The PDK used here is ASAP7 with modified .lib files: the timing, capacitance and power values were changed, while the .lef, .gds and wire RC files are unchanged. All results below are for the modified .lib, and differ from what the original PDK gives.

==> src/rtl/seven_seg_scan_decoder.sv <==
// Scrapes a two-digit multiplexed seven-segment bus back into BCD digits and a binary value.
// Each phase is captured once after it has been stable for SETTLE synchronized cycles.
module seven_seg_scan_decoder #(
    parameter int unsigned SETTLE  = 4,
    parameter int unsigned TIMEOUT = 1000000
) (
    input  logic       clk,
    input  logic       arst,
    input  logic       ca,
    input  logic       cb,
    input  logic       cc,
    input  logic       cd,
    input  logic       ce,
    input  logic       cf,
    input  logic       cg,
    input  logic       AN0,
    input  logic       AN1,
    output logic [3:0] value,
    output logic [3:0] ones,
    output logic [3:0] tens,
    output logic       valid,
    output logic       err,
    output logic       stale
);

    localparam int unsigned SettleW  = $clog2(SETTLE + 1);
    localparam int unsigned TimeoutW = $clog2(TIMEOUT + 1);
    localparam logic [SettleW-1:0]  SettleMax  = SettleW'(SETTLE);
    localparam logic [TimeoutW-1:0] TimeoutMax = TimeoutW'(TIMEOUT);

    typedef enum logic [1:0] {StEmpty, StHaveOnes, StHaveTens, StCheck} state_e;

    // Returns {legal, digit} for a lit pattern ordered abcdefg.
    function automatic logic [4:0] seg_decode(input logic [6:0] lit);
        logic [4:0] r;
        case (lit)
            7'b1111110: r = {1'b1, 4'd0};
            7'b0110000: r = {1'b1, 4'd1};
            7'b1101101: r = {1'b1, 4'd2};
            7'b1111001: r = {1'b1, 4'd3};
            7'b0110011: r = {1'b1, 4'd4};
            7'b1011011: r = {1'b1, 4'd5};
            7'b1011111: r = {1'b1, 4'd6};
            7'b1110000: r = {1'b1, 4'd7};
            7'b1111111: r = {1'b1, 4'd8};
            7'b1111011: r = {1'b1, 4'd9};
            default:    r = 5'd0;
        endcase
        return r;
    endfunction

    logic [8:0]          pins;
    logic [8:0]          sync1_q, sync2_q;
    logic [SettleW-1:0]  settle_cnt_q, settle_cnt_d;
    logic [TimeoutW-1:0] stale_cnt_q, stale_cnt_d;
    logic                last_ph_q, last_vld_q;
    state_e              state_q;
    logic [3:0]          hold_ones_q, hold_tens_q;
    logic [3:0]          value_q, ones_q, tens_q;
    logic                valid_q, err_q, stale_q;

    logic                next_idle, capture;
    logic                cur_ones, cur_tens, cur_active, phase_flip, stale_reach;
    logic [4:0]          dec;
    logic [6:0]          sum;
    logic                frame_ok;

    assign pins = {AN1, AN0, ca, cb, cc, cd, ce, cf, cg};

    always_comb begin
        // Look one stage ahead so the counter restarts on the edge the synchronized vector moves.
        next_idle = (sync1_q[8] == sync1_q[7]);
        if (sync1_q != sync2_q || next_idle) begin
            settle_cnt_d = '0;
        end else if (settle_cnt_q == SettleMax) begin
            settle_cnt_d = SettleMax;
        end else begin
            settle_cnt_d = settle_cnt_q + 1'b1;
        end
        capture = (settle_cnt_d == SettleMax) && (settle_cnt_q != SettleMax);

        cur_ones   = (sync2_q[8:7] == 2'b10);
        cur_tens   = (sync2_q[8:7] == 2'b01);
        cur_active = cur_ones || cur_tens;
        phase_flip = cur_active && last_vld_q && (cur_tens != last_ph_q);
        if (phase_flip) begin
            stale_cnt_d = '0;
        end else if (stale_cnt_q == TimeoutMax) begin
            stale_cnt_d = TimeoutMax;
        end else begin
            stale_cnt_d = stale_cnt_q + 1'b1;
        end
        stale_reach = (stale_cnt_d == TimeoutMax) && (stale_cnt_q != TimeoutMax);

        dec      = seg_decode(~sync2_q[6:0]);
        sum      = 7'(hold_tens_q) * 7'd10 + 7'(hold_ones_q);
        frame_ok = (state_q == StCheck) && (sum <= 7'd15);
    end

    always_ff @(posedge clk or posedge arst) begin
        if (arst) begin
            sync1_q      <= '0;
            sync2_q      <= '0;
            settle_cnt_q <= '0;
            stale_cnt_q  <= '0;
            last_ph_q    <= 1'b0;
            last_vld_q   <= 1'b0;
        end else begin
            sync1_q      <= pins;
            sync2_q      <= sync1_q;
            settle_cnt_q <= settle_cnt_d;
            stale_cnt_q  <= stale_cnt_d;
            if (cur_active) begin
                last_ph_q  <= cur_tens;
                last_vld_q <= 1'b1;
            end
        end
    end

    always_ff @(posedge clk or posedge arst) begin
        if (arst) begin
            state_q     <= StEmpty;
            hold_ones_q <= '0;
            hold_tens_q <= '0;
            value_q     <= '0;
            ones_q      <= '0;
            tens_q      <= '0;
            valid_q     <= 1'b0;
            err_q       <= 1'b0;
            stale_q     <= 1'b0;
        end else begin
            valid_q <= 1'b0;
            err_q   <= 1'b0;
            if (state_q == StCheck) begin
                state_q <= StEmpty;
                if (frame_ok) begin
                    value_q <= sum[3:0];
                    ones_q  <= hold_ones_q;
                    tens_q  <= hold_tens_q;
                    valid_q <= 1'b1;
                end else begin
                    err_q <= 1'b1;
                end
            end else if (capture) begin
                if (!dec[4]) begin
                    err_q   <= 1'b1;
                    state_q <= StEmpty;
                end else if (cur_ones) begin
                    hold_ones_q <= dec[3:0];
                    state_q     <= (state_q == StHaveTens) ? StCheck : StHaveOnes;
                end else begin
                    hold_tens_q <= dec[3:0];
                    state_q     <= (state_q == StHaveOnes) ? StCheck : StHaveTens;
                end
            end
            if (frame_ok) begin
                stale_q <= 1'b0;
            end else if (stale_reach) begin
                stale_q <= 1'b1;
            end
        end
    end

    assign value = value_q;
    assign ones  = ones_q;
    assign tens  = tens_q;
    assign valid = valid_q;
    assign err   = err_q;
    assign stale = stale_q;

endmodule
==> config.mk <==
export PLATFORM = asap7
export DESIGN_NAME = seven_seg_scan_decoder
export DESIGN_NICKNAME = d
export VERILOG_FILES = /design/src/rtl/seven_seg_scan_decoder.sv
export SDC_FILE = /design/constraint.sdc
export NUM_CORES = 1
export LEC_CHECK = 0
export ABC_AREA = 1
export ABC_CLOCK_PERIOD_IN_PS = 860
export BUFFER_PORTS_ARGS = -buffer_cell BUFx2_ASAP7_75t_R
export CORE_ASPECT_RATIO = 0.9
export CORE_MARGIN = 1
export CORE_UTILIZATION = 55
export CORNER = WC
export DETAILED_ROUTE_END_ITERATION = 6
export GPL_TIMING_DRIVEN = 0
export PLACE_DENSITY = 0.81
export SETUP_SLACK_MARGIN = 20.0
export SLEW_MARGIN = 20
export SYNTH_ARGS = -nofsm -noshare
export SYNTH_HDL_FRONTEND = slang
export SYNTH_SLANG_ARGS = --single-unit
export TNS_END_PERCENT = 100
export WC_NLDM_LIB_FILES = /design/modified/asap7sc7p5t_AO_RVT_SS_nldm_211120.lib /design/modified/asap7sc7p5t_INVBUF_RVT_SS_nldm_220122.lib /design/modified/asap7sc7p5t_OA_RVT_SS_nldm_211120.lib /design/modified/asap7sc7p5t_SIMPLE_RVT_SS_nldm_211120.lib /design/modified/asap7sc7p5t_SEQ_RVT_SS_nldm_220123.lib
==> constraint.sdc <==
# times in ps, capacitances in fF
create_clock -name clk -period 860 [get_ports clk]
set_input_delay 86 -clock clk [delete_from_list [all_inputs] [get_ports clk]]
set_output_delay 86 -clock clk [all_outputs]
set_load 2 [all_outputs]
==> asap7_excerpts/config.mk <==
# Excerpt of asap7/config.mk
# The design's config.mk overrides what is set with ?=.
export DONT_USE_CELLS          = *x1p*_ASAP7* *xp*_ASAP7*
export DONT_USE_CELLS          += SDF* ICG*
export IO_PLACER_H             ?= M4
export IO_PLACER_V             ?= M5
export MIN_ROUTING_LAYER       ?= M2
export MIN_CLK_ROUTING_LAYER   ?= M4
export MAX_ROUTING_LAYER       ?= M7
==> asap7_excerpts/tech.lef <==
# Excerpt of asap7/lef/asap7_tech_1x_201209.lef
LAYER M2
  TYPE ROUTING ;
  DIRECTION HORIZONTAL ;
  WIDTH 0.018 ;
  PITCH 0.045 0.036 ;
END M2
LAYER M3
  TYPE ROUTING ;
  DIRECTION VERTICAL ;
  PITCH 0.036 ;
  WIDTH 0.018 ;
END M3
LAYER M4
  TYPE ROUTING ;
  DIRECTION HORIZONTAL ;
  PITCH 0.048 ;
  WIDTH 0.024 ;
END M4
LAYER M5
  TYPE ROUTING ;
  DIRECTION VERTICAL ;
  PITCH 0.048 ;
  WIDTH 0.024 ;
END M5
LAYER M6
  TYPE ROUTING ;
  DIRECTION HORIZONTAL ;
  PITCH 0.064 ;
  WIDTH 0.032 ;
END M6
LAYER M7
  TYPE ROUTING ;
  DIRECTION VERTICAL ;
  PITCH 0.064 ;
  WIDTH 0.032 ;
  TYPE ROUTING ;
  DIRECTION VERTICAL ;
END M7
# Excerpt of asap7/lef/asap7sc7p5t_28_R_1x_220121a.lef
SITE asap7sc7p5t
  CLASS CORE ;
  SIZE 0.054 BY 0.270 ;
END asap7sc7p5t
==> asap7_excerpts/setRC.tcl <==
# Excerpt of asap7/setRC.tcl
# kohm/um and fF/um, for estimates until the routed wires are extracted.
set_layer_rc -layer M2 -resistance 4.62311E-02 -capacitance 1.84542E-01
set_layer_rc -layer M3 -resistance 3.63251E-02 -capacitance 1.53955E-01
set_layer_rc -layer M4 -resistance 2.03083E-02 -capacitance 1.89434E-01
set_layer_rc -layer M5 -resistance 1.93005E-02 -capacitance 1.71593E-01
set_layer_rc -layer M6 -resistance 1.18619E-02 -capacitance 1.76146E-01
set_layer_rc -layer M7 -resistance 1.25311E-02 -capacitance 1.47030E-01
set_wire_rc -signal -resistance 3.23151E-02 -capacitance 1.73323E-01
set_wire_rc -clock -resistance 5.13971E-02 -capacitance 1.44549E-01
==> asap7_excerpts/modified/cells.lib <==
/* modified .lib (not the original values) */
/* Excerpt of the modified library that the flow read. Cells: for some kinds of gate, the type with
   the most total area after synthesis (run 1). It also covers part of the worst setup path after
   synthesis (run 1). Delay tables are given for some arcs of that path, cut to the rows and columns
   near its slews and loads. Where several tables fit an arc's edges, the slowest sets its delay;
   tables that set no delay on this path are left out. The other tables are samples, cut to their
   first index points. Units and nominal conditions, the same in each file, are given once. Other
   cells, attributes and tables are omitted. */
/* /design/modified/asap7sc7p5t_AO_RVT_SS_nldm_211120.lib (modified) */
library (asap7sc7p5t_AO_RVT_SS_nldm_211120) {
  delay_model : table_lookup;
  capacitive_load_unit (1,ff);
  leakage_power_unit : "1pW";
  time_unit : "1ps";
  voltage_unit : "1V";
  nom_voltage : 0.63;
  lu_table_template (delay_template_7x7_x1) {
    variable_1 : input_net_transition;
    variable_2 : total_output_net_capacitance;
  }
  cell (AOI21x1_ASAP7_75t_R) {
    area : 0.11664;
    leakage_power () {
      value : 868.21;
    }
    pin (Y) {
      direction : output;
      function : "(!A1 * !B) + (!A2 * !B)";
      timing () {
        related_pin : "B";
        timing_sense : negative_unate;
        timing_type : combinational;
        when : "(A1 * !A2)";
        cell_fall (delay_template_7x7_x1) {
          index_1 ("40, 80, 160");
          index_2 ("0.36, 0.72");
          values ( \
            "21.648, 25.1069", \
            "29.3105, 33.9696", \
            "40.3352, 46.6431" \
          );
        }
      }
    }
    pin (A1) {
      direction : input;
      capacitance : 0.864738;
      rise_capacitance : 0.85748;
      fall_capacitance : 0.864738;
    }
    pin (A2) {
      direction : input;
      capacitance : 0.743696;
      rise_capacitance : 0.743696;
      fall_capacitance : 0.741807;
    }
    pin (B) {
      direction : input;
      capacitance : 0.895734;
      rise_capacitance : 0.895734;
      fall_capacitance : 0.893962;
    }
  }
}
/* /design/modified/asap7sc7p5t_INVBUF_RVT_SS_nldm_220122.lib (modified) */
library (asap7sc7p5t_INVBUF_RVT_SS_nldm_211120) {
  lu_table_template (delay_template_7x7_x1) {
    variable_1 : input_net_transition;
    variable_2 : total_output_net_capacitance;
  }
  cell (BUFx3_ASAP7_75t_R) {
    area : 0.08748;
    leakage_power () {
      value : 2093.35;
    }
    pin (Y) {
      direction : output;
      function : "A";
      timing () {
        related_pin : "A";
        timing_sense : positive_unate;
        timing_type : combinational;
        cell_rise (delay_template_7x7_x1) {
          index_1 ("10, 20");
          index_2 ("1.44, 2.88, 5.76");
          values ( \
            "35.7787, 41.5299, 51.7871", \
            "41.5289, 47.242, 57.485" \
          );
        }
      }
    }
    pin (A) {
      direction : input;
      capacitance : 0.464289;
      rise_capacitance : 0.464248;
      fall_capacitance : 0.464289;
    }
  }
  cell (INVx1_ASAP7_75t_R) {
    area : 0.04374;
    leakage_power () {
      value : 516.225;
    }
    pin (Y) {
      direction : output;
      function : "!A";
    }
    pin (A) {
      direction : input;
      capacitance : 0.410924;
      rise_capacitance : 0.410924;
      fall_capacitance : 0.41046;
    }
  }
  cell (INVx4_ASAP7_75t_R) {
    area : 0.08748;
    pin (Y) {
      direction : output;
      function : "!A";
      timing () {
        related_pin : "A";
        timing_sense : negative_unate;
        timing_type : combinational;
        cell_fall (delay_template_7x7_x1) {
          index_1 ("40, 80, 160");
          index_2 ("2.88, 5.76, 11.52");
          values ( \
            "24.5651, 32.8707, 45.2492", \
            "33.1317, 44.6901, 62.0863", \
            "44.5584, 60.6156, 84.9024" \
          );
        }
      }
    }
    pin (A) {
      direction : input;
      capacitance : 1.54137;
      rise_capacitance : 1.54137;
      fall_capacitance : 1.54001;
    }
  }
}
/* /design/modified/asap7sc7p5t_OA_RVT_SS_nldm_211120.lib (modified) */
library (asap7sc7p5t_OA_RVT_SS_nldm_211120) {
  lu_table_template (delay_template_7x7_x1) {
    variable_1 : input_net_transition;
    variable_2 : total_output_net_capacitance;
  }
  power_lut_template (power_template_7x7_x1) {
    variable_1 : input_transition_time;
    variable_2 : total_output_net_capacitance;
  }
  cell (OA21x2_ASAP7_75t_R) {
    area : 0.10206;
    pin (Y) {
      direction : output;
      function : "(A1 * B) + (A2 * B)";
      timing () {
        related_pin : "A2";
        timing_sense : positive_unate;
        timing_type : combinational;
        cell_fall (delay_template_7x7_x1) {
          index_1 ("10, 20, 40");
          index_2 ("1.44, 2.88, 5.76");
          values ( \
            "44.2636, 50.5107, 60.7637", \
            "47.4917, 53.7448, 63.9905", \
            "54.8101, 61.0317, 70.9945" \
          );
        }
      }
    }
    pin (A1) {
      direction : input;
      capacitance : 0.374494;
      rise_capacitance : 0.371082;
      fall_capacitance : 0.374494;
    }
    pin (A2) {
      direction : input;
      capacitance : 0.396335;
      rise_capacitance : 0.396335;
      fall_capacitance : 0.395766;
    }
    pin (B) {
      direction : input;
      capacitance : 0.388074;
      rise_capacitance : 0.388074;
      fall_capacitance : 0.383649;
    }
  }
  cell (OAI21x1_ASAP7_75t_R) {
    area : 0.11664;
    leakage_power () {
      value : 1794.66;
    }
    pin (Y) {
      direction : output;
      function : "(!A1 * !A2) + (!B)";
      internal_power () {
        related_pin : "B";
        when : "(!A1 * A2)";
        rise_power (power_template_7x7_x1) {
          index_1 ("5, 10");
          index_2 ("0.72, 1.44, 2.88");
          values ( \
            "0.283741, 0.287291, 0.290407", \
            "0.278698, 0.28224, 0.287263" \
          );
        }
      }
    }
    pin (A1) {
      direction : input;
      capacitance : 0.750615;
      rise_capacitance : 0.750615;
      fall_capacitance : 0.74349;
    }
    pin (A2) {
      direction : input;
      capacitance : 0.638288;
      rise_capacitance : 0.638288;
      fall_capacitance : 0.636924;
    }
    pin (B) {
      direction : input;
      capacitance : 0.852319;
      rise_capacitance : 0.851647;
      fall_capacitance : 0.852319;
    }
  }
}
/* /design/modified/asap7sc7p5t_SIMPLE_RVT_SS_nldm_211120.lib (modified) */
library (asap7sc7p5t_SIMPLE_RVT_SS_nldm_211120) {
  lu_table_template (delay_template_7x7_x1) {
    variable_1 : input_net_transition;
    variable_2 : total_output_net_capacitance;
  }
  power_lut_template (power_template_7x7_x1) {
    variable_1 : input_transition_time;
    variable_2 : total_output_net_capacitance;
  }
  cell (AND2x2_ASAP7_75t_R) {
    area : 0.08748;
    leakage_power () {
      value : 1558.34;
    }
    pin (Y) {
      direction : output;
      function : "(A * B)";
    }
    pin (A) {
      direction : input;
      capacitance : 0.317722;
      rise_capacitance : 0.317722;
      fall_capacitance : 0.310379;
    }
    pin (B) {
      direction : input;
      capacitance : 0.348175;
      rise_capacitance : 0.34782;
      fall_capacitance : 0.348175;
    }
  }
  cell (AND4x1_ASAP7_75t_R) {
    area : 0.10206;
    pin (Y) {
      direction : output;
      function : "(A * B * C * D)";
      timing () {
        related_pin : "D";
        timing_sense : positive_unate;
        timing_type : combinational;
        cell_rise (delay_template_7x7_x1) {
          index_1 ("80, 160, 320");
          index_2 ("0.72, 1.44");
          values ( \
            "82.7833, 92.8422", \
            "95.4547, 105.714", \
            "114.318, 125.466" \
          );
        }
      }
    }
    pin (A) {
      direction : input;
      capacitance : 0.392673;
      rise_capacitance : 0.392206;
      fall_capacitance : 0.392673;
    }
    pin (B) {
      direction : input;
      capacitance : 0.362768;
      rise_capacitance : 0.362768;
      fall_capacitance : 0.356514;
    }
    pin (C) {
      direction : input;
      capacitance : 0.360189;
      rise_capacitance : 0.360189;
      fall_capacitance : 0.352847;
    }
    pin (D) {
      direction : input;
      capacitance : 0.373802;
      rise_capacitance : 0.373802;
      fall_capacitance : 0.365509;
    }
  }
  cell (FAx1_ASAP7_75t_R) {
    area : 0.20412;
    leakage_power () {
      value : 2672.89;
    }
    pin (CON) {
      direction : output;
      function : "(!A * !B) + (!A * !CI) + (!B * !CI)";
      timing () {
        related_pin : "CI";
        timing_sense : negative_unate;
        timing_type : combinational;
        when : "(!A * B)";
        cell_rise (delay_template_7x7_x1) {
          index_1 ("20, 40, 80");
          index_2 ("0.72, 1.44");
          values ( \
            "53.4615, 69.3661", \
            "63.7255, 79.3926", \
            "81.8285, 100.438" \
          );
        }
      }
    }
    pin (SN) {
      direction : output;
      function : "(A * B * !CI) + (A * !B * CI) + (!A * B * CI) + (!A * !B * !CI)";
    }
    pin (A) {
      direction : input;
      capacitance : 1.37876;
      rise_capacitance : 1.37876;
      fall_capacitance : 1.37606;
    }
    pin (B) {
      direction : input;
      capacitance : 1.50861;
      rise_capacitance : 1.50778;
      fall_capacitance : 1.50861;
    }
    pin (CI) {
      direction : input;
      capacitance : 1.1448;
      rise_capacitance : 1.14103;
      fall_capacitance : 1.1448;
    }
  }
  cell (NAND2x1_ASAP7_75t_R) {
    area : 0.08748;
    leakage_power () {
      value : 968.905;
    }
    pin (Y) {
      direction : output;
      function : "(!A) + (!B)";
      timing () {
        related_pin : "B";
        timing_sense : negative_unate;
        timing_type : combinational;
        cell_rise (delay_template_7x7_x1) {
          index_1 ("40, 80");
          index_2 ("0.72, 1.44");
          values ( \
            "28.4198, 36.1469", \
            "37.8509, 48.354" \
          );
        }
      }
      internal_power () {
        related_pin : "B";
        rise_power (power_template_7x7_x1) {
          index_1 ("5, 10, 20");
          index_2 ("0.72, 1.44");
          values ( \
            "0.168769, 0.174048", \
            "0.161838, 0.168448", \
            "0.156455, 0.160021" \
          );
        }
      }
    }
    pin (A) {
      direction : input;
      capacitance : 0.758417;
      rise_capacitance : 0.758417;
      fall_capacitance : 0.731784;
    }
    pin (B) {
      direction : input;
      capacitance : 0.758044;
      rise_capacitance : 0.757969;
      fall_capacitance : 0.758044;
    }
  }
  cell (NOR2x1_ASAP7_75t_R) {
    area : 0.08748;
    leakage_power () {
      value : 865.619;
    }
    pin (Y) {
      direction : output;
      function : "(!A * !B)";
    }
    pin (A) {
      direction : input;
      capacitance : 0.940205;
      rise_capacitance : 0.913092;
      fall_capacitance : 0.940205;
    }
    pin (B) {
      direction : input;
      capacitance : 0.955654;
      rise_capacitance : 0.955654;
      fall_capacitance : 0.953931;
    }
  }
  cell (NOR2x2_ASAP7_75t_R) {
    area : 0.1458;
    pin (Y) {
      direction : output;
      function : "(!A * !B)";
      timing () {
        related_pin : "B";
        timing_sense : negative_unate;
        timing_type : combinational;
        cell_rise (delay_template_7x7_x1) {
          index_1 ("20, 40, 80");
          index_2 ("2.88, 5.76, 11.52");
          values ( \
            "34.3685, 49.3096, 78.8362", \
            "43.3229, 59.4318, 89.0734", \
            "54.6926, 76.331, 109.494" \
          );
        }
      }
    }
    pin (A) {
      direction : input;
      capacitance : 1.81013;
      rise_capacitance : 1.75854;
      fall_capacitance : 1.81013;
    }
    pin (B) {
      direction : input;
      capacitance : 1.92722;
      rise_capacitance : 1.92722;
      fall_capacitance : 1.9247;
    }
  }
  cell (OR3x1_ASAP7_75t_R) {
    area : 0.08748;
    leakage_power () {
      value : 913.322;
    }
    pin (Y) {
      direction : output;
      function : "(A) + (B) + (C)";
      timing () {
        related_pin : "A";
        timing_sense : positive_unate;
        timing_type : combinational;
        cell_rise (delay_template_7x7_x1) {
          index_1 ("5, 10, 20");
          index_2 ("0.72, 1.44");
          values ( \
            "31.3788, 39.3282", \
            "34.2235, 42.2119", \
            "39.8965, 47.8426" \
          );
        }
      }
    }
    pin (A) {
      direction : input;
      capacitance : 0.466802;
      rise_capacitance : 0.466802;
      fall_capacitance : 0.466173;
    }
    pin (B) {
      direction : input;
      capacitance : 0.434268;
      rise_capacitance : 0.428663;
      fall_capacitance : 0.434268;
    }
    pin (C) {
      direction : input;
      capacitance : 0.43471;
      rise_capacitance : 0.427116;
      fall_capacitance : 0.43471;
    }
  }
  cell (TIEHIx1_ASAP7_75t_R) {
    area : 0.04374;
    leakage_power () {
      value : 0.56426;
    }
    pin (H) {
      direction : output;
      function : "1";
    }
  }
  cell (XOR2x2_ASAP7_75t_R) {
    area : 0.16038;
    leakage_power () {
      value : 2336.99;
    }
    pin (Y) {
      direction : output;
      function : "(A * !B) + (!A * B)";
      timing () {
        related_pin : "A";
        timing_sense : positive_unate;
        timing_type : combinational;
        when : "!B";
        cell_rise (delay_template_7x7_x1) {
          index_1 ("5, 10");
          index_2 ("1.44, 2.88");
          values ( \
            "43.7354, 51.8192", \
            "45.6639, 53.7304" \
          );
        }
      }
    }
    pin (A) {
      direction : input;
      capacitance : 0.711694;
      rise_capacitance : 0.658146;
      fall_capacitance : 0.711694;
    }
    pin (B) {
      direction : input;
      capacitance : 0.756971;
      rise_capacitance : 0.756971;
      fall_capacitance : 0.750248;
    }
  }
}
/* /design/modified/asap7sc7p5t_SEQ_RVT_SS_nldm_220123.lib (modified) */
library (asap7sc7p5t_SEQ_RVT_SS_nldm_220123) {
  lu_table_template (delay_template_7x7) {
    variable_1 : input_net_transition;
    variable_2 : total_output_net_capacitance;
  }
  power_lut_template (passive_power_template_7x1) {
    variable_1 : input_transition_time;
  }
  cell (DFFASRHQNx1_ASAP7_75t_R) {
    area : 0.37908;
    leakage_power () {
      value : 2963.25;
    }
    pin (QN) {
      direction : output;
      function : "IQN";
      timing () {
        related_pin : "CLK";
        timing_sense : non_unate;
        timing_type : rising_edge;
        cell_fall (delay_template_7x7) {
          index_1 ("5, 10");
          index_2 ("1.44, 2.88, 5.76, 11.52");
          values ( \
            "95.0803, 110.128, 131.911, 166.537", \
            "97.0447, 112.095, 133.863, 168.527" \
          );
        }
      }
    }
    pin (CLK) {
      direction : input;
      capacitance : 0.364545;
      rise_capacitance : 0.364545;
      fall_capacitance : 0.364053;
      internal_power () {
        when : "(!D * !RESETN * !SETN * !QN)";
        rise_power (passive_power_template_7x1) {
          index_1 ("5, 10, 20");
          values ( \
            "0.231372, 0.229659, 0.226945" \
          );
        }
      }
    }
    pin (D) {
      direction : input;
      capacitance : 0.443361;
      rise_capacitance : 0.443361;
      fall_capacitance : 0.438222;
    }
    pin (RESETN) {
      direction : input;
      capacitance : 0.591381;
      rise_capacitance : 0.591381;
      fall_capacitance : 0.588895;
    }
    pin (SETN) {
      direction : input;
      capacitance : 0.862184;
      rise_capacitance : 0.862184;
      fall_capacitance : 0.861756;
    }
    ff (IQN,IQNN) {
      clear : "!SETN";
      clocked_on : "CLK";
      next_state : "!D";
      preset : "!RESETN";
    }
  }
}
# results with the modified .lib
* Cells and area after synthesis (run 1), for the excerpt's cell types
Instances and area:
- DFFASRHQNx1 | number 67, area 25.398 sq um
- NAND2x1 | number 70, area 6.124 sq um
- OAI21x1 | number 43, area 5.016 sq um
- INVx1 | number 101, area 4.418 sq um
- NOR2x1 | number 35, area 3.062 sq um
- XOR2x2 | number 10, area 1.604 sq um
- OR3x1 | number 16, area 1.400 sq um
- OA21x2 | number 12, area 1.225 sq um
- NOR2x2 | number 7, area 1.021 sq um
- AOI21x1 | number 8, area 0.933 sq um
- BUFx3 | number 9, area 0.787 sq um
- AND2x2 | number 7, area 0.612 sq um
- FAx1 | number 2, area 0.408 sq um
- AND4x1 | number 2, area 0.204 sq um
- INVx4 | number 1, area 0.087 sq um
- TIEHIx1 | number 1, area 0.044 sq um
- types not in the excerpt (15) | number 58, area 8.252 sq um
- all cells | number 449, area 60.594 sq um

* Slew, load and delay along the worst setup path after synthesis (run 1)
Ideal clock, no wire load.
Start of the path: path type reg2reg, launch clock arrival 0.0 ps
Arc by arc:
- DFFASRHQNx1 | pins CLK to QN, edge in and out rise to fall, input slew 0.0 ps, fanout 5, load 3.76 fF, arc delay 114.8 ps
- INVx2 | pins A to Y, edge in and out fall to rise, input slew 72.4 ps, fanout 4, load 2.83 fF, arc delay 47.0 ps
- NAND2x1 | pins A to Y, edge in and out rise to fall, input slew 56.6 ps, fanout 1, load 1.14 fF, arc delay 28.5 ps
- FAx1 | pins CI to CON, edge in and out fall to rise, input slew 31.1 ps, fanout 1, load 0.41 fF, arc delay 52.4 ps
- INVx1 | pins A to Y, edge in and out rise to fall, input slew 99.7 ps, fanout 2, load 1.95 fF, arc delay 56.8 ps
- FAx1 | pins B to CON, edge in and out fall to rise, input slew 61.1 ps, fanout 2, load 0.81 fF, arc delay 81.0 ps
- AND4x1 | pins D to Y, edge in and out rise to rise, input slew 108.3 ps, fanout 1, load 0.90 fF, arc delay 89.7 ps
- AOI21x1 | pins B to Y, edge in and out rise to fall, input slew 40.5 ps, fanout 1, load 0.40 fF, arc delay 22.1 ps
- OA21x2 | pins A2 to Y, edge in and out fall to fall, input slew 23.2 ps, fanout 1, load 1.92 fF, arc delay 50.8 ps
- NOR2x2 | pins B to Y, edge in and out fall to rise, input slew 24.2 ps, fanout 9, load 8.20 fF, arc delay 64.0 ps
- INVx4 | pins A to Y, edge in and out rise to fall, input slew 117.5 ps, fanout 7, load 4.36 fF, arc delay 45.5 ps
- NAND2x1 | pins B to Y, edge in and out fall to rise, input slew 50.9 ps, fanout 1, load 0.39 fF, arc delay 27.1 ps
- OA21x2 | pins B to Y, edge in and out rise to rise, input slew 30.0 ps, fanout 1, load 0.46 fF, arc delay 39.9 ps
- BUFx3 | pins A to Y, edge in and out rise to rise, input slew 17.7 ps, fanout 1, load 0.44 fF, arc delay 36.3 ps
End of the path: arrival time 755.7 ps, data required time 823.6 ps, setup slack 67.9 ps

# results with the modified .lib
==> results of run 1 <==
-- state kept, by name (all words and copies together), names as in the netlist, 2 cells and up --
register,count
settle_cnt_q,3
value,4
hold_ones_q,4
stale_cnt_q,20
ones,3
tens,4
sync2_q,9
state_q,2
sync1_q,9
hold_tens_q,4
-- layout by cell type (no fill, tap or decap), types with 5 or more instances in the layout --
master and n:
TIEHIx1 67, DFFASRHQNx1 67, NOR2x1 35, NOR2x2 7
BUFx2 46, OR3x1 16, AOI21x1 8, XOR2x2 10
BUFx4 9, NAND2x1 70, INVx2 8, OA21x2 12
NAND3x1 15, NAND2x2 7, AO21x1 5, INVx1 99
OAI21x1 43, BUFx3 9, BUFx6f 5, AND2x2 7
NAND3x2 5
-- through the flow --
step	worst slack (ps)	utilization	cell area, µm²	hold WS [ps]
6_report	71.6	0.666	71.3	16.5
5_1_grt	31.6	0.666	71.3	13.3
4_1_cts	21.1	0.664	71.1	16.8
3_5_place_dp	8.30	0.635	68.0	86.8
3_3_place_gp	19.4	0.629	67.4	85.3
2_1_floorplan	67.9	-	63.5	66.0
-- metal layers --
metal  share of wire  GRT usage  vias up
M1                 -          -     1527
M2              0.38      0.184     2104
M3              0.51      0.164      166
M4             0.083     0.0218       16
M5             0.017     0.0177        0
M6                 0          0        0
M7                 0          0        -
-- what timing repair did --
| item | in CTS | in global routing |
|---|---|---|
| setup buffers | 1 | 1 |
| setup endpoints to repair | 8 | 10 |
| hold buffers | 19 | 0 |
| endpoints found under the hold margin | 30 | 0 |
| pin swaps | 0 | 1 |
| cloned | 0 | 0 |
| resized for setup | 0 | 1 |
-- final timing paths --
path / start / to / slack [ps] / cells after the start
setup / recovery: hold_ones_q[1] / value[3] / 72 / 13
setup reg to reg: hold_ones_q[1] / value[3] / 72 / 13
min in group clk: cd / sync1_q[3] / 29 / 3
hold reg to reg: sync1_q[6] / sync2_q[6] / 75 / 1
max in group asynchronous: arst / sync2_q[8] / 643 / 5
hold / removal: arst / valid / 17 / 3
-- power breakdown --
part	switching, W	internal, W	total [W]	leakage (nW)
clock	0.0000243	0.0000294	0.0000537	18.5
sequential	0.00000270	0.0000524	0.0000552	101
combinational	0.0000136	0.0000117	0.0000257	469
-- layout make-up --
class | instances | area (µm²) | share of cell area
inverter | 109 | 4.97 | 0.0698
multi-input combinational | 257 | 28.6 | 0.401
timing repair buffer | 48 | 4.08 | 0.0573
tap | 72 | 2.10 | 0.0295
clock inverter | 7 | 0.627 | 0.00880
clock buffer | 9 | 0.919 | 0.0129
sequential | 67 | 25.4 | 0.356
buffer | 15 | 1.63 | 0.0229
tie | 67 | 2.93 | 0.0411
-- logic make-up after synthesis --
kind of cell             count (synthesis)
AO/OA/AOI/OAI                           74
XOR/XNOR                                11
adder cells (fa/ha/maj)                  2
buffers and inverters                  124
flip-flops                              67
other                                    1
AND/OR/NAND/NOR                        170
-- critical path: cells and delay by family (launching register included) --
family | cells | cell delay, ps
and+or+nand+nor | 4 | 198
buffers and inverters | 4 | 180
adders and majority gates | 2 | 141
DFF | 1 | 123
AOI/OAI and AO/OA | 3 | 116
==> impl_results.md, run 1 <==
- Status: completed
- Area added between synthesis and finish: 17.6%
- Die width: 13.1 µm
- Avg Inst Size Synth: 0.135 µm²
- VDD IR max: 1.02 mV
- Ys async rst share: 1.00
- CP Max Fanout: 7
- Wl on M2: 352 µm
- Placed Cells: 614
- Largest family of logic cells by synthesized area: simple AND/OR/NAND/NOR gates
- Final Max Slew Viols: 0
- Routed wl M3: 470 µm
- DR iter-0 viols: 34
- Ratio of cells with drive above 1 in the final layout: 0.240
- Maxcap violations: 0
- Total global-route track usage: 0.0791
- H-tree depth: 3
- Cell Rows: 36
- Top_reg_cell synth: DFFASRHQNx1
- Yosys reg bits: 67
- Syn Inst Count: 449
- Final Hold Viols: 0
- P_leak: 588 nW
- Layout Cells excl Fill: 651
- Final period util: 0.917
- Final HPWL DP: 736 µm
- Die H: 12.0 µm
- DRT antenna net count: 0
- Xor/xnor cell area share of the yosys netlist: 0.0294
- Initial Util: 0.566
- Largest net degree at the start of global routing: 27
- First drt pass iteration count: 3
- Mean routed wirelength per cell: 1.41 µm
- Actual slew at the worst max-slew pin: 145 ps
- M4 wire length: 76 µm
- RSZ-0062 raised after global routing: false
- Worst hold-check path type: in -> async
- Fin crit period: 788 ps
- YS warnings: 1
- Setup TNS: 0 ps
- TritonCTS Buffers: 9
- CP Capture Type: flop
- Post-synthesis sequential area ratio: 0.419
- First-pass GRT wire length: 1.62 mm
- Max incr delay on CP: 123 ps
- Vias per inst: 5.86
- DR DRC count: 0
- Final #Nets: 587
- Setup violations, final: 0
- Die Footprint: 156 µm²
- Fmax: 1.27 GHz
- Clk root buf: BUFx4
- Setup CP Type: reg -> reg
- CTS tree: done
- Number of buffers added on ports: 25
- Post-synth top cells: INVx1 (101), NAND2x1 (70), DFFASRHQNx1 (67), OAI21x1 (43), NOR2x1 (35)
- Clk Latency, worst-skew pair: 143 ps
- Num ports: 26
- Routed Wire Length: 916 µm
- Max Buffers Root-to-Sink: 2
- Synth area leaders: DFFASRHQNx1 (42%), NAND2x1 (10%), OAI21x1 (8.3%)
- CP cell instances: INVx2 > NAND2x1 > FAx1 > INVx1 > FAx1 > AND4x1 > AOI21x1 > OA21x2 > NOR2x2 > INVx4 > NAND2x1 > OA21x2 > BUFx3
- Yosys top cell by area: DFFASRHQNx1
- Routability cong.: 0.533
- CTS clk-pin slew, worst paths: 52 ps
- Adder-Cell Fraction of Synth Area: 0.00674
- Antenna fix cells: 0
- Crit start category: flop
- Most frequent cell after synthesis: INVx1
- Compound-gate portion of the synthesized area: 0.140
- Synthesized area: 60.6 µm²
- Worst EP arrival: 899 ps
- Slew headroom: 0.546
- Required time of the critical path: 971 ps
- Synth cell types: 31
- Skew final: 12.4 ps
- CTS Sinks: 67
- Gr ovfl total: 0
- Slowest CP cell: DFFASRHQNx1
- Area of the core: 107 µm²
- Yosys top cell area share: 0.419
- Via count: 3813
- Pwr Density: 1890 nW/µm²
- Overall power: 0.000135 W
- Filler Cell Count: 563
- Vias in the first global route: 3705
- Post-synthesis simple-gate area fraction: 0.296
No activity file was read; power rests on OpenSTA's default activity.
==> inputs of run 2 (changes only) <==
--- a/config.mk
+++ b/config.mk
@@ -12,6 +12,7 @@
 export CORE_MARGIN = 1
 export CORE_UTILIZATION = 55
 export CORNER = WC
+export CTS_BUF_LIST = BUFx8_ASAP7_75t_R
 export DETAILED_ROUTE_END_ITERATION = 6
 export GPL_TIMING_DRIVEN = 0
 export PLACE_DENSITY = 0.81
# results with the modified .lib
==> run 2 against run 1 <==
Net effect: power up 16%; worst setup slack worse by 15 ps; clock-buffer cell count unchanged; largest cell class unchanged.
==> impl_results.md, run 2 (synthesized netlist as in run 1, its figures left out) <==
- Status: completed
- Crit start category: flop
- Largest registers: stale_cnt_q (20), sync1_q (9), sync2_q (9)
- Fin crit period: 803 ps
- Die H: 12.0 µm
- CP cell instances: INVx3 > NAND2x2 > FAx1 > INVx1 > FAx1 > AND4x1 > AOI21x1 > OA21x2 > NOR2x2 > BUFx12f > OA21x2 > BUFx3
- Crit path from: hold_tens_q[0]
- Area of the core: 107 µm²
- FF-to-FF setup slack: 57 ps
- Die width: 13.1 µm
- Clk Latency, worst-skew pair: 117 ps
- Worst EP arrival: 889 ps
- Actual slew at the worst max-slew pin: 145 ps
- Antenna fix cells: 0
- Area added between synthesis and finish: 17.3%
- Switching Share: 0.263
- CTS Sinks: 67
- First drt pass iteration count: 3
- Final #Nets: 574
- DR iter-0 viols: 32
- Ratio of cells with drive above 1 in the final layout: 0.224
- Skew final: 7.30 ps
- VDD IR max: 1.56 mV
- RSZ-0062 raised after global routing: false
- Routed Wire Length: 908 µm
- Cell Rows: 36
- Final period util: 0.934
- Initial Util: 0.566
- Overall power: 0.000157 W
- Clk root buf: BUFx8
- Clk network pwr share: 0.487
- Largest net degree at the start of global routing: 27
- CTS clk-pin slew, worst paths: 34 ps
- Final HPWL DP: 736 µm
- Routability cong.: 0.533
- GR Layer Usage M2: 0.181
- Vias per inst: 5.93
- P_leak: 589 nW
- Via count: 3781
- Critical path's top delay family: buffers and inverters
- Final Max Slew Viols: 0
- Die Footprint: 156 µm²
- Gr ovfl total: 0
- Most common cell after layout, fill and taps aside: INVx1
- Worst hold-check path type: in -> async
- Total global-route track usage: 0.0786
- Most flops, register: stale_cnt_q
- First-pass GRT wire length: 1.60 mm
- Max incr delay on CP: 130 ps
- Final Hold Viols: 0
- Setup TNS: 0 ps
- Fmax: 1.24 GHz
- RR Endpoint: ones[3]
- Worst Reg-to-Reg Cells: 12
- Number of buffers added on ports: 25
- Required time of the critical path: 945 ps
- Combinational cell fraction of total power: 0.159
- DR DRC count: 0
- DRT antenna net count: 0
- Max Buffers Root-to-Sink: 2
- Setup violations, final: 0
- Global routing usage on M3: 0.161
- Slowest CP cell: DFFASRHQNx1
- Setup CP Type: reg -> reg
- P_int: 0.000115 W
- CTS tree: done
- Max reg flops: 20
- WP buf/inv: 4
- Maxcap violations: 0
- Most frequent cells in the layout: INVx1 (99), NAND2x1 (69), DFFASRHQNx1 (67), TIEHIx1 (67), OAI21x1 (43)
- Filler Cell Count: 565
- Num ports: 26
- H-tree depth: 3
- Vias in the first global route: 3668
- Psw: 0.0000412 W
- TritonCTS Buffers: 9
- Reg power frac: 0.354
- Pwr Density: 2200 nW/µm²
- Grt M4 use: 0.0226
- CP Max Fanout: 10
- Worst flop-to-flop path startpoint: hold_tens_q[0]
- CP Capture Type: flop
- Busiest layer in global routing: M2
- Slew headroom: 0.547
- Mean routed wirelength per cell: 1.42 µm
==> run 2: cell types whose count changed in the layout (fill, tap and decap cells not counted), moves of 3 or more <==
cell | previous run | this run
BUFx4 | 9 | 0
BUFx3 | 9 | 6
BUFx2 | 46 | 35
BUFx8 | 0 | 9
==> run 2: metal layers <==
| metal | wire, µm | part of all wire |
|---|---|---|
| M2 | 353 | 0.39 |
| M3 | 467 | 0.51 |
| M4 | 69 | 0.076 |
| M5 | 17 | 0.019 |
| M6 | 0 | 0 |
| M7 | 0 | 0 |
==> run 2: through the flow <==
step	worst slack (ps)	cells	hold slack (ps)	area, µm²	utilization
after floorplan	67.9	515	66.0	63.5	-
after global placement	19.4	612	85.3	67.4	0.629
after global routing	20.1	638	4.01	71.1	0.664
final	56.7	638	5.26	71.1	0.664
after CTS	35.2	640	4.13	71.0	0.663
after detailed placement	8.30	614	86.8	68.0	0.635
==> run 2: layout make-up <==
class                      instances  area, µm²  share of cell area
sequential                        67       25.4               0.357
multi-input combinational        257       28.7               0.403
clock buffer                       9       1.57              0.0222
inverter                         109       4.99              0.0702
tie                               67       2.93              0.0412
timing repair buffer              39       3.50              0.0492
clock inverter                     7      0.627             0.00882
tap                               72       2.10              0.0295
buffer                            11       1.30              0.0183
==> run 2: worst max-delay path by stage <==
stage	slack, ps	to	cells after the start
floorplan	68	value[3]	13
global placement	19	value[2]	13
detailed placement	8	value[2]	13
CTS	35	value[3]	13
global route	20	ones[2]	12
finish	57	ones[3]	12
==> run 2: power by group through the flow <==
stage	Sequential (W)	Clock [W]	Combinational, W
2_1_floorplan	0.0000567	0	0.0000201
3_3_place_gp	0.0000569	0	0.0000225
3_5_place_dp	0.0000569	0	0.0000240
4_1_cts	0.0000555	0.0000773	0.0000248
5_1_grt	0.0000556	0.0000792	0.0000264
6_report	0.0000555	0.0000763	0.0000248
==> run 2: what timing repair did <==
| item | CTS | global route |
|---|---|---|
| hold buffers | 9 | 0 |
| pin swaps | 0 | 8 |
| setup buffers | 1 | 2 |
| endpoints found under the setup margin | 8 | 9 |
| gates resized for setup | 0 | 3 |
| hold endpoints to repair | 9 | 0 |
==> inputs of run 3 (changes only) <==
--- a/config.mk
+++ b/config.mk
@@ -9,7 +9,7 @@
 export ABC_CLOCK_PERIOD_IN_PS = 860
 export BUFFER_PORTS_ARGS = -buffer_cell BUFx2_ASAP7_75t_R
 export CORE_ASPECT_RATIO = 0.9
-export CORE_MARGIN = 1
+export CORE_MARGIN = 2.5
 export CORE_UTILIZATION = 55
 export CORNER = WC
 export CTS_BUF_LIST = BUFx8_ASAP7_75t_R
==> constraint.sdc (replaced) <==
# times in ps, capacitances in fF
create_clock -name clk -period 860 [get_ports clk]
set_input_delay 43 -clock clk [delete_from_list [all_inputs] [get_ports clk]]
set_output_delay 43 -clock clk [all_outputs]
set_load 2 [all_outputs]
# results with the modified .lib
==> run 3 against run 2 <==
Net effect: final cell count increased by 1.9%; largest cell class unchanged; power grew 0.33%; highest routed layer unchanged; sequential share of layout area fell by 0.49 points; clock-buffer cell count is the same.
==> impl_results.md, run 3 (synthesized netlist as in run 1, its figures left out) <==
- Total global-route track usage: 0.0506
- Skew final: 7.22 ps
- Vias in the first global route: 3682
- Routed wl M3: 476 µm
- DR iter-0 viols: 37
- Slew headroom: 0.552
- DR DRC count: 0
- RSZ-0062 raised after global routing: false
- Most flops, register: stale_cnt_q
- Status: completed
- Maxcap violations: 0
- Vias per inst: 5.78
- CP Max Fanout: 7
- Filler Cell Count: 547
- Max reg flops: 20
- Area of the core: 107 µm²
- DRT antenna net count: 0
- Worst EP arrival: 887 ps
- Worst Reg-to-Reg Cells: 13
- Die Footprint: 240 µm²
- H-tree depth: 3
- Setup TNS: 0 ps
- Setup violations, final: 0
- Fin crit period: 795 ps
- Final WS setup: 65.1 ps
- Area of the multi-input gates: 28.6 µm²
- Fmax: 1.26 GHz
- Routability cong.: 0.539
- CTS Sinks: 67
- First drt pass iteration count: 3
- VDD IR max: 1.19 mV
- Required time of the critical path: 952 ps
- Initial Util: 0.566
- Via count: 3760
- Final Hold Viols: 0
- Mean routed wirelength per cell: 1.46 µm
- Antenna fix cells: 0
- Sequential cell area: 25.4 µm²
- Die H: 15.0 µm
- Crit start category: flop
- Pwr Density: 2180 nW/µm²
- Most frequent cells in the layout: INVx1 (100), NAND2x1 (70), DFFASRHQNx1 (67), TIEHIx1 (67), BUFx2 (46)
- CTS clk-pin slew, worst paths: 35 ps
- Max Buffers Root-to-Sink: 2
- Die width: 16.1 µm
- Clk root buf: BUFx8
- Setup CP Type: reg -> reg
- Clk Latency, worst-skew pair: 117 ps
- CTS tree: done
- First-pass GRT wire length: 1.66 mm
- P_leak: 598 nW
- Cell Rows: 36
- Final Max Slew Viols: 0
- Gr ovfl total: 0
- Actual slew at the worst max-slew pin: 143 ps
- Most common cell after layout, fill and taps aside: INVx1
- Routed Wire Length: 952 µm
- Area added between synthesis and finish: 18.9%
- Largest net degree at the start of global routing: 28
- Post-CTS sizing: 0
- CP Capture Type: flop
- Setup WS pre-CTS: 9.36 ps
- M4 wire length: 69 µm
- Final period util: 0.924
- Final #Nets: 587
- TritonCTS Buffers: 9
- Final HPWL DP: 759 µm
- Worst hold-check path type: in -> async
- Largest registers: stale_cnt_q (20), sync1_q (9), sync2_q (9)
- Num ports: 26
- Ratio of cells with drive above 1 in the final layout: 0.237
- Wl on M2: 392 µm
- Number of buffers added on ports: 25
[run 3: path summary, 6_finish.rpt]
check / slack, ps / to / start
min in group clk: 18 / sync1_q[2] / ce
hold reg to reg: 81 / sync2_q[4] / sync1_q[4]
max in group asynchronous: 662 / sync1_q[8] / arst
setup / recovery: 65 / value[2] / hold_ones_q[1]
setup reg to reg: 65 / value[2] / hold_ones_q[1]
hold / removal: 6 / tens[1] / arst
[run 3: final cells by class]
class,count,area share
clock inverter,6,0.0109
clock buffer,9,0.0218
tap,72,0.0291
tie,67,0.0407
multi-input combinational,257,0.397
buffer,15,0.0227
sequential,67,0.352
timing repair buffer,48,0.0566
inverter,109,0.0688
[run 3: metrics by stage]
step | cells | total power, W | utilization | hold slack [ps] | area, µm²
2_1_floorplan | 515 | 0.0000767 | - | 23.0 | 63.5
3_3_place_gp | 612 | 0.0000794 | 0.629 | 61.9 | 67.4
3_5_place_dp | 614 | 0.0000808 | 0.635 | 62.1 | 68.0
4_1_cts | 649 | 0.000158 | 0.672 | 4.28 | 71.9
5_1_grt | 650 | 0.000162 | 0.673 | 6.73 | 72.1
6_report | 650 | 0.000157 | 0.673 | 5.51 | 72.1
[run 3: timing repair]
action,in CTS,in global routing
setup buffers,1,1
pin swaps,0,1
endpoints found under the setup margin,8,8
hold endpoints to repair,31,0
hold buffers,19,0
cloned,0,0
[run 3: critical path, cell delays in order (launching register included)]
cell and delay (ps):
DFFASRHQNx1 114, INVx1 49, NAND2x1 31, FAx1 59, INVx1 58, FAx1 83
AND4x1 94, AOI21x1 24, OA21x2 51, NOR2x2 51, INVx4 47, NAND2x1 28
OA21x2 41, BUFx3 38
[run 3: power by group]
part,switching [W],internal (W),total [W]
clock,0.0000250,0.0000511,0.0000761
combinational,0.0000135,0.0000117,0.0000256
sequential,0.00000268,0.0000526,0.0000554
[run 3: routing by layer]
metal / track usage / part of all wire / vias up
M1: - / - / 1526
M2: 0.115 / 0.41 / 2079
M3: 0.103 / 0.50 / 137
M4: 0.0143 / 0.072 / 18
M5: 0.0118 / 0.015 / 0
M6: 0 / 0 / 0
M7: 0 / 0 / -
